$ cat config.mk
export PLATFORM = ihp-sg13g2
export DESIGN_NAME = operand_fetch
export DESIGN_NICKNAME = d
export VERILOG_FILES = /design/src/rtl/operand_fetch.sv
export SDC_FILE = /design/constraint.sdc
export NUM_CORES = 1
export LEC_CHECK = 0
export BUFFER_PORTS_ARGS = -buffer_cell sg13g2_buf_2
export CORE_ASPECT_RATIO = 0.9
export CORE_MARGIN = 17
export CORE_UTILIZATION = 34
export DETAILED_ROUTE_END_ITERATION = 6
export HOLD_SLACK_MARGIN = 0.05
export PLACE_DENSITY_LB_ADDON = 0.05
export SLEW_MARGIN = 20
export SYNTH_ARGS = -nofsm -noshare
export SYNTH_HDL_FRONTEND = slang
export SYNTH_SLANG_ARGS = --single-unit
$ cat constraint.sdc
create_clock -name clk -period 2.5 [get_ports clk]
set_input_delay 0.25 -clock clk [delete_from_list [all_inputs] [get_ports clk]]
set_output_delay 0.25 -clock clk [all_outputs]
set_load 0.02 [all_outputs]
$ cat src/rtl/operand_fetch.sv
// Operand fetch stage: reads two sources with writeback forwarding, tracks pending
// writers in a busy scoreboard, and holds one registered instruction for the next stage.
module operand_fetch #(
  parameter int DATA_W = 64
) (
  input  logic              clk,
  input  logic              rst,
  input  logic              inValid,
  output logic              inReady,
  input  logic [4:0]        inRegA,
  input  logic [4:0]        inRegB,
  input  logic [4:0]        inDest,
  input  logic              inWrEn,
  output logic [4:0]        rdAddrA,
  output logic [4:0]        rdAddrB,
  input  logic [DATA_W-1:0] rdDataA,
  input  logic [DATA_W-1:0] rdDataB,
  input  logic              wbWrite,
  input  logic [4:0]        wbAddr,
  input  logic [DATA_W-1:0] wbData,
  output logic              outValid,
  input  logic              outReady,
  output logic [DATA_W-1:0] outDataA,
  output logic [DATA_W-1:0] outDataB,
  output logic [4:0]        outDest,
  output logic              outWrEn,
  output logic [15:0]       stallCount
);

  logic [31:0]       busy_reg;
  logic [31:0]       busy_next;
  logic [31:0]       wb_clear;
  logic [31:0]       busy_eff;
  logic [31:0]       dest_set;
  logic              hazard;
  logic              accept;
  logic [DATA_W-1:0] fwd_a;
  logic [DATA_W-1:0] fwd_b;

  logic              out_valid_reg;
  logic [DATA_W-1:0] out_data_a_reg;
  logic [DATA_W-1:0] out_data_b_reg;
  logic [4:0]        out_dest_reg;
  logic              out_wr_en_reg;
  logic [15:0]       stall_reg;

  assign rdAddrA = inRegA;
  assign rdAddrB = inRegB;

  assign fwd_a = (wbWrite && (wbAddr == inRegA)) ? wbData : rdDataA;
  assign fwd_b = (wbWrite && (wbAddr == inRegB)) ? wbData : rdDataB;

  // busy_eff already excludes bits being written back this cycle, so a
  // same-cycle writeback releases the hazard immediately.
  genvar gi;
  generate
    for (gi = 0; gi < 32; gi++) begin : g_busy
      assign wb_clear[gi]  = wbWrite && (wbAddr == 5'(gi));
      assign busy_eff[gi]  = busy_reg[gi] & ~wb_clear[gi];
      assign dest_set[gi]  = accept && inWrEn && (inDest == 5'(gi));
      assign busy_next[gi] = dest_set[gi] | busy_eff[gi];
    end
  endgenerate

  assign hazard  = busy_eff[inRegA] | busy_eff[inRegB] | (inWrEn & busy_eff[inDest]);
  assign inReady = ~rst & ~hazard & (~out_valid_reg | outReady);
  assign accept  = inValid & inReady;

  always_ff @(posedge clk) begin
    if (rst) begin
      busy_reg       <= '0;
      out_valid_reg  <= 1'b0;
      out_data_a_reg <= '0;
      out_data_b_reg <= '0;
      out_dest_reg   <= '0;
      out_wr_en_reg  <= 1'b0;
      stall_reg      <= '0;
    end else begin
      busy_reg <= busy_next;
      if (accept) begin
        out_valid_reg  <= 1'b1;
        out_data_a_reg <= fwd_a;
        out_data_b_reg <= fwd_b;
        out_dest_reg   <= inDest;
        out_wr_en_reg  <= inWrEn;
      end else if (outReady) begin
        out_valid_reg <= 1'b0;
      end
      if (inValid && !inReady && (stall_reg != 16'hFFFF)) begin
        stall_reg <= stall_reg + 16'd1;
      end
    end
  end

  assign outValid   = out_valid_reg;
  assign outDataA   = out_data_a_reg;
  assign outDataB   = out_data_b_reg;
  assign outDest    = out_dest_reg;
  assign outWrEn    = out_wr_en_reg;
  assign stallCount = stall_reg;

endmodule

==> results of run 1 <==
==> worst max-delay path, delay by kind of cell <==
family	cells	cell delay, ns
buffers and inverters	5	0.56
AO/OA/AOI/OAI	1	0.15
AND/OR/NAND/NOR	6	1.02
==> cell families after synthesis <==
kind of cell              after synthesis
muxes                                 140
and+or+nand+nor                       586
other                                   1
buffers and inverters                 144
DFF                                   183
xor gates and xnor gates               10
AOI/OAI and AO/OA                     220
==> how the worst max path moves through the flow <==
stage / start / to / cells past startpoint
floorplan: wbAddr[1] / busy_reg[17]$_SDFF_PP0_ / 14
global placement: wbWrite / outDataA[14]$_SDFFE_PP0P_ / 15
finish: wbWrite / inReady / 12
CTS: wbWrite / inReady / 12
detailed placement: wbAddr[3] / busy_reg[11]$_SDFF_PP0_ / 14
global route: wbAddr[3] / inReady / 12
==> layout make-up <==
cell class                      instances  area [sq um]  share of cell area
Multi-Input combinational cell        956          9800               0.361
Clock inverter                          9          49.0             0.00180
Sequential cell                       183          8960               0.330
Tie cell                              183          1330              0.0489
Timing Repair Buffer                  555          5330               0.197
Clock buffer                           49          1500              0.0554
Inverter                               30           163             0.00602
==> stage by stage <==
stage	total power, W	cell area (sq um)	hold slack (ns)	std cells
floorplan	0.00485	21900	0.292	1466
global placement	0.00523	25600	0.291	1905
detailed placement	0.00523	25600	0.294	1905
CTS	0.00816	27100	0.0601	1965
global route	0.00838	27100	0.0776	1965
finish	0.00809	27100	0.0854	1965
==> where the power goes <==
part,internal (W),total [W],switching [W]
logic,0.000489,0.00101,0.000525
clock network,0.00191,0.00289,0.000978
registers,0.00414,0.00418,0.0000443
total,0.00654,0.00809,0.00155
==> cells in the final DEF, fill, tap and decap left out, types with 14 or more instances in the layout <==
master	n
nand4_1	39
nand2b_1	142
buf_8	63
buf_16	17
tiehi	183
nand2_1	183
nor2b_1	27
buf_2	399
mux2_1	140
a21oi_1	192
dfrbpq_1	183
nand3_1	95
o21ai_1	14
buf_1	118
nor2_1	44
inv_1	39
==> metal layers <==
layer   vias up  GRT usage
Metal3      173      0.163
Metal4        5    0.00129
Metal1     5699          -
Metal2     4920      0.209
Metal5        -          0
==> results.sh, run 1 <==
export IMPL_start_util=0.344
export IMPL_path_cells="buf_2 -> nor2b_1 -> buf_8 -> buf_2 -> nand4_1 -> nand3_1 -> nand4_1 -> nor4_1 -> a221oi_1 -> nor3_1 -> buf_4 -> buf_2"
export IMPL_violations="fanout limit"
export IMPL_coreArea_sq_um=59700
export IMPL_antenna_found_initial=0
export IMPL_fmax_mhz=447
export IMPL_min_period_ns=2.24
export IMPL_max_slew_margin=0.829
export IMPL_gp_congestion=0.569
export IMPL_fin_nets=2176
export IMPL_start_kind="input port"
export IMPL_drive_above_1_share=0.249
export IMPL_synthXorXnorAreaFrac=0.00706
export IMPL_synth_compound_gate_area_share=0.0999
export IMPL_r2r_end="stallCount[6]$_SDFFE_PP0P_"
export IMPL_yosysSeqAreaShare=0.436
export IMPL_rows=61
export IMPL_wl_um=56900
export IMPL_diodes=0
export IMPL_avgSynthCellArea_sq_um=16.0
export IMPL_gr_total_overflow=0
export IMPL_cts_root_buf="buf_8"
export IMPL_crit_type="in -> out"
export IMPL_critPathMostFrequentCell="buf_2"
export IMPL_dieWidth_um=293
export IMPL_cts_max_level=5
export IMPL_required_ns=2.25
export IMPL_p_per_area_nw_per_um2=298
export IMPL_synth_flop_cell="dfrbpq_1"
export IMPL_slew_violations=0
export IMPL_ys_ff_latch=183
export IMPL_r2r_worst_path_cells=10
export IMPL_io_pins=380
export IMPL_status="finished, violations left"
export IMPL_routed_via_density=5.49
export IMPL_cts_sinks=183
export IMPL_worst_path_max_delay_cell="nand4_1"
export IMPL_hold_class="in -> reg"
export IMPL_setup_viol=0
export IMPL_synth_cells=1284
export IMPL_wl_metal3_um=27300
export IMPL_synth_top_area_frac=0.436
export IMPL_ant_nets=0
export IMPL_finalHoldViolCount=0
export IMPL_regToRegStartpoint="stallCount[0]$_SDFFE_PP0P_"
export IMPL_wl_metal2_um=28300
export IMPL_whs_endpoint="outDest[4]$_SDFFE_PP0P_"
export IMPL_nWellTaps=0
export IMPL_rrSetupSlack_ns=0.32
export IMPL_synth_commonest_cells="a21oi_1, dfrbpq_1, nand2_1"
export IMPL_critPathMaxStageDelay_ns=0.29
export IMPL_cts_resized=0
export IMPL_skew_ns=0.00736
export IMPL_ys_types=33
export IMPL_postCtsSetupBuffers=0
export IMPL_yosysTopAreaCell="dfrbpq_1"
export IMPL_clk_pin_slew_worst_paths_ns=0.03
export IMPL_grt_start_max_net_pins=17
export IMPL_tightest_slew_ns=0.429
export IMPL_first_pass_iters=5
export IMPL_hold_depth=3
export IMPL_endpoint_kind="output pin"
export IMPL_grt_pass1_wl_um=83900
export IMPL_drv_fanout=1
export IMPL_fin_crit_sh=0.896
export IMPL_rsz0062_at_grt="false"
export IMPL_synth_comb_area_leader="simple AND/OR/NAND/NOR gates"
export IMPL_netlist_area_sq_um=20500
export IMPL_fillers=3734
export IMPL_clk_path_buf_depth=3
export IMPL_place_hpwl_um=47300
export IMPL_clock_latency_ns=0.38
export IMPL_grt_pass1_vias=11600
export IMPL_synth_simple_area_share=0.246
export IMPL_yosysMostFrequentCell="a21oi_1"
export IMPL_cts_hold_buf=2
export IMPL_syn_to_final_growth_pct=32.1
export IMPL_numCtsBuffers=49
export IMPL_synth_area_mux_share=0.124
export IMPL_vias=10800
export IMPL_finalSetupTns_ns=0
export IMPL_hold_start="inDest[4]"
export IMPL_setup_ws_ns=0.260
export IMPL_die_area_sq_um=78300
export IMPL_drc_errors=0
export IMPL_fin_util=0.455
export IMPL_p_leak_nw=2160
export IMPL_yosys_warnings=1
export IMPL_highest_layer="Metal5"
export IMPL_port_buffers=379
export IMPL_grt_usage=0.0924
export IMPL_ir_drop_uv=9590
export IMPL_die_h_um=267
export IMPL_yosys_top_cells_area="dfrbpq_1, mux2_1, a21oi_1"
export IMPL_drt_initial_drc_count=467
export IMPL_dr_wl_metal4_um=1120
export IMPL_routedWlPerCell_um=28.9
export IMPL_cp_arrival_ns=1.99
export IMPL_place_worst_setup_slack_ns=0.112
export IMPL_crit_fanout=8
export IMPL_drv_max_cap_violation_count=0
export IMPL_cts_tree="built"
(Power assumes the default switching activity.)
==> run 2, diff against run 1 <==
CORE_UTILIZATION = 40   (was 34)
==> run 2 against run 1 <==
- sequential power about the same
- worst hold slack got worse by 0.0014 ns
- routed wire length decreased by 3.2%
- non-clock buffer count decreased by 7
- global-route usage increased by 0.97 points
- the flow still finishes with violations (fanout limit)
- worst setup slack got worse by 0.095 ns
- sequential cell count unchanged
- clock-buffer cell count unchanged
==> results.sh, run 2 (synthesis results as in run 1) <==
export IMPL_grt_pass1_vias=11400
export IMPL_numCtsBuffers=49
export IMPL_p_per_area_nw_per_um2=299
export IMPL_path_cells="buf_2 -> nor2b_1 -> buf_1 -> nand3_1 -> a22oi_1 -> a221oi_1 -> a221oi_1 -> nand4_1 -> nor3_1 -> buf_2 -> buf_2"
export IMPL_die_area_sq_um=68000
export IMPL_total_power_w=0.00803
export IMPL_start_kind="input port"
export IMPL_rows=56
export IMPL_ant_nets=0
export IMPL_worst_path_max_delay_cell="nor3_1"
export IMPL_endpoint_kind="output pin"
export IMPL_fmax_mhz=428
export IMPL_antenna_found_initial=0
export IMPL_io_pins=380
export IMPL_drc_errors=0
export IMPL_place_hpwl_um=45700
export IMPL_status="finished, violations left"
export IMPL_fillers=3005
export IMPL_tightest_slew_ns=0.359
export IMPL_wl_um=55000
export IMPL_cp_arrival_ns=2.08
export IMPL_syn_to_final_growth_pct=30.8
export IMPL_grt_pass1_wl_um=80600
export IMPL_die_h_um=249
export IMPL_diodes=0
export IMPL_clock_latency_ns=0.37
export IMPL_critPathMaxStageDelay_ns=0.26
export IMPL_grt_usage=0.102
export IMPL_vias=10800
export IMPL_required_ns=2.25
export IMPL_rsz0062_at_grt="false"
export IMPL_routedWlPerCell_um=28.1
export IMPL_crit_type="in -> out"
export IMPL_gr_total_overflow=0
export IMPL_cts_max_level=5
export IMPL_layout_commonest_cell="buf_2"
export IMPL_max_slew_margin=0.857
export IMPL_drive_above_1_share=0.247
export IMPL_fin_nets=2169
export IMPL_drt_initial_drc_count=592
export IMPL_ir_drop_uv=4460
export IMPL_violations="fanout limit"
export IMPL_clk_path_buf_depth=3
export IMPL_grt_start_max_net_pins=17
export IMPL_p_leak_nw=1610
export IMPL_layout_common_cells="buf_2, a21oi_1, nand2_1, dfrbpq_1, tiehi"
export IMPL_cts_root_buf="buf_8"
export IMPL_gp_congestion=0.573
export IMPL_clk_pin_slew_worst_paths_ns=0.03
export IMPL_first_pass_iters=4
export IMPL_path_buf_inv=4
export IMPL_hold_class="in -> reg"
export IMPL_setup_viol=0
export IMPL_coreArea_sq_um=50500
export IMPL_min_period_ns=2.33
export IMPL_start_util=0.407
export IMPL_cts_sinks=183
export IMPL_routed_via_density=5.52
export IMPL_port_buffers=379
export IMPL_fin_crit_sh=0.934
export IMPL_dieWidth_um=273
export IMPL_crit_family="simple AND/OR/NAND/NOR gates"
export IMPL_drv_fanout=1
export IMPL_critPathMostFrequentCell="buf_2"
export IMPL_drv_max_cap_violation_count=0
export IMPL_crit_fanout=8
export IMPL_cts_tree="built"
export IMPL_slew_violations=0
export IMPL_skew_ns=0.00876
export IMPL_placed_area_sq_um=25300
export IMPL_nWellTaps=0
export IMPL_final_area_sq_um=26900
export IMPL_finalHoldViolCount=0
==> run 2: cell count changes in the layout (fill, tap and decap cells not counted) <==
cell	before	now
buf_1	118	120
buf_4	5	7
nor2b_2	2	3
buf_16	17	16
nor2b_1	27	26
buf_8	63	51
dlygate4sd3_1	2	1
buf_2	399	402
==> run 2: path summary, 6_finish.rpt <==
path,to,cells after the start,from,slack [ns]
setup / recovery,inReady,11,wbWrite,0.17
hold / removal,outWrEn$_SDFFE_PP0P_,3,inWrEn,0.08
setup reg to reg,stallCount[3]$_SDFFE_PP0P_,10,stallCount[0]$_SDFFE_PP0P_,0.39
hold reg to reg,outDataA[13]$_SDFFE_PP0P_,2,outDataA[13]$_SDFFE_PP0P_,0.30
==> run 2: power breakdown <==
part	internal, W	switching (W)	total [W]
clock	0.00191	0.000962	0.00287
combinational	0.000455	0.000519	0.000975
sequential	0.00414	0.0000453	0.00418
==> run 2: final cells by class <==
| cell class | instances | area (sq um) | share of cell area |
|---|---|---|---|
| repair buffers | 548 | 5060 | 0.188 |
| inverters | 30 | 163 | 0.00608 |
| tie cells | 183 | 1330 | 0.0494 |
| clock inverters | 9 | 49.0 | 0.00182 |
| multi-input cells | 956 | 9800 | 0.365 |
| flip-flops and latches | 183 | 8960 | 0.334 |
| clock buffers | 49 | 1500 | 0.0560 |
==> run 2: routing by layer <==
layer	wire length, um	vias up	track usage
Metal1	-	5682	-
Metal2	27500	4903	0.236
Metal3	26000	227	0.177
Metal4	1420	2	0.0000627
Metal5	41	-	0
==> run 2: what timing repair did <==
item                       4_1_cts  5_1_grt
hold endpoints to repair         2        0
setup buffers                    0        0
hold buffers                     1        0
setup endpoints to repair        0        1
resized for setup                0        1
==> run 2: through the flow <==
step                utilization  hold WS [ns]  setup TNS (ns)  cells  setup WS (ns)
global placement          0.501         0.291               0   1897         0.0339
global route              0.532        0.0628               0   1958         0.0120
finish                    0.532        0.0840               0   1958          0.166
detailed placement        0.501         0.296           -1.00   1899         -0.101
CTS                       0.532        0.0604               0   1958          0.180
floorplan                     -         0.292               0   1466          0.613
==> run 2: worst reg2reg max path: cells and delay by family (launching register included) <==
family / cells / stage delay, ns
compound gates: 1 / 0.27
buf+inv: 1 / 0.23
simple gates: 7 / 1.12
flops: 1 / 0.24
mux: 1 / 0.14
==> run 3, diff against run 2 <==
==> constraint.sdc (replaced) <==
create_clock -name clk -period 2.5 [get_ports clk]
set_input_delay 0.625 -clock clk [delete_from_list [all_inputs] [get_ports clk]]
set_output_delay 0.625 -clock clk [all_outputs]
set_load 0.02 [all_outputs]
==> run 3 against run 2 <==
- global-route usage up 0.42 points
- utilization is 2.9 points higher
- non-clock buffer count up 150
- the run ends with fanout limit, setup timing unresolved
- largest cell class unchanged
- largest power group unchanged
- sequential power barely moved
==> results.sh, run 3 (synthesis results as in run 1) <==
export IMPL_clock_latency_ns=0.38
export IMPL_grt_start_max_net_pins=17
export IMPL_slew_violations=0
export IMPL_antenna_found_initial=0
export IMPL_endpoint_kind="output pin"
export IMPL_diodes=0
export IMPL_fin_nets=2319
export IMPL_coreArea_sq_um=50500
export IMPL_skew_ns=0.0116
export IMPL_gr_total_overflow=0
export IMPL_first_pass_iters=5
export IMPL_die_h_um=249
export IMPL_rows=56
export IMPL_place_hpwl_um=47800
export IMPL_hold_class="reg -> reg"
export IMPL_wl_metal2_um=29000
export IMPL_wl_um=57400
export IMPL_cts_hold_buf=0
export IMPL_nWellTaps=0
export IMPL_cts_root_buf="buf_8"
export IMPL_min_period_ns=2.68
export IMPL_violations="fanout limit, setup timing"
export IMPL_dr_wl_metal4_um=1480
export IMPL_setup_viol=1
export IMPL_routed_via_density=5.42
export IMPL_drv_max_cap_violation_count=0
export IMPL_grt_pass1_wl_um=83800
export IMPL_syn_to_final_growth_pct=38.0
export IMPL_fin_crit_sh=1.07
export IMPL_cts_sinks=183
export IMPL_layout_commonest_cell="buf_2"
export IMPL_start_kind="input port"
export IMPL_drive_above_1_share=0.252
export IMPL_path_cells="buf_8 -> buf_8 -> nor2_2 -> buf_1 -> nand3_1 -> buf_1 -> buf_1 -> a21oi_1 -> o21ai_1 -> nand4_1 -> nand3_1 -> nor3_2 -> buf_2"
export IMPL_drt_initial_drc_count=729
export IMPL_critPathMaxStageDelay_ns=0.18
export IMPL_vias=11400
export IMPL_gp_congestion=0.566
export IMPL_die_area_sq_um=68000
export IMPL_required_ns=1.88
export IMPL_port_buffers=379
export IMPL_grt_usage=0.106
export IMPL_finalHoldViolCount=0
export IMPL_grt_pass1_vias=11900
export IMPL_worst_path_max_delay_cell="nor3_2"
export IMPL_routedWlPerCell_um=27.2
export IMPL_drv_fanout=1
export IMPL_cts_tree="built"
export IMPL_fillers=2942
export IMPL_wl_metal3_um=26800
export IMPL_ant_nets=0
export IMPL_io_pins=380
export IMPL_tightest_slew_ns=0.293
export IMPL_crit_fanout=8
export IMPL_cp_arrival_ns=2.06
export IMPL_numCtsBuffers=49
export IMPL_rsz0062_at_grt="true"
export IMPL_fmax_mhz=372
export IMPL_max_slew_margin=0.883
export IMPL_p_per_area_nw_per_um2=286
export IMPL_setup_ws_ns=-0.185
export IMPL_status="finished, violations left"
export IMPL_critPathMostFrequentCell="buf_1"
export IMPL_cts_max_level=5
export IMPL_ir_drop_uv=4380
export IMPL_clk_path_buf_depth=3
export IMPL_drc_errors=0
export IMPL_dieWidth_um=273
export IMPL_p_leak_nw=1530
export IMPL_clk_pin_slew_worst_paths_ns=0.03
export IMPL_layout_common_cells="buf_2, buf_1, a21oi_1"
export IMPL_crit_type="in -> out"
export IMPL_total_power_w=0.00812
export IMPL_place_worst_setup_slack_ns=-0.559
export IMPL_start_util=0.407
run 3: changes by cell type in the layout (fill, tap and decap cells not counted), sizes merged:
cell,before,now
buf,596,747
dlygate4sd3,1,0
run 3: routing by layer:
layer / vias up / part of all wire / track usage
Metal5: - / 0.0012 / 0
Metal4: 7 / 0.026 / 0.00188
Metal3: 234 / 0.47 / 0.180
Metal2: 5199 / 0.51 / 0.249
Metal1: 5992 / - / -
run 3: worst max-delay path, delay by kind of cell:
family	cells	cell delay (ns)
AOI/OAI and AO/OA	2	0.20
and+or+nand+nor	5	0.63
buffers and inverters	6	0.60
run 3: what timing repair did:
item | 4_1_cts | 5_1_grt
gates cloned | 0 | 0
setup buffers | 11 | 3
setup endpoints to repair | 52 | 47
gates resized for setup | 34 | 9
pin swaps | 28 | 6
run 3: cell type report:
type | count | area, sq um | area share
multi-input cells | 956 | 9850 | 0.347
flip-flops and latches | 183 | 8960 | 0.316
inverters | 30 | 163 | 0.00576
repair buffers | 698 | 6500 | 0.229
tie cells | 183 | 1330 | 0.0468
clock buffers | 49 | 1500 | 0.0530
clock inverters | 9 | 49.0 | 0.00173
run 3: worst paths after layout:
check                             start                          to  slack [ns]  cells past startpoint
max                           wbAddr[3]                     inReady       -0.18                     13
min            outDataA[8]$_SDFFE_PP0P_    outDataA[8]$_SDFFE_PP0P_        0.30                      2
max reg2reg  stallCount[0]$_SDFFE_PP0P_  stallCount[2]$_SDFFE_PP0P_        0.55                     10
min reg2reg    outDataA[8]$_SDFFE_PP0P_    outDataA[8]$_SDFFE_PP0P_        0.30                      2
run 3: where the power goes:
group	internal, W	switching [W]
sequential	0.00414	0.0000441
clock	0.00191	0.000974
combinational	0.000513	0.000540
total	0.00656	0.00156
run 3: metrics by stage:
stage	hold slack, ns	instances	cell area (sq um)	setup TNS (ns)	utilization
floorplan	0.292	1466	21900	0	-
global placement	0.290	2032	26300	-63.78	0.521
detailed placement	0.294	2036	26300	-69.48	0.522
CTS	0.302	2105	28300	-0.148	0.560
global route	0.314	2108	28400	-0.279	0.562
finish	0.298	2108	28400	-0.185	0.562
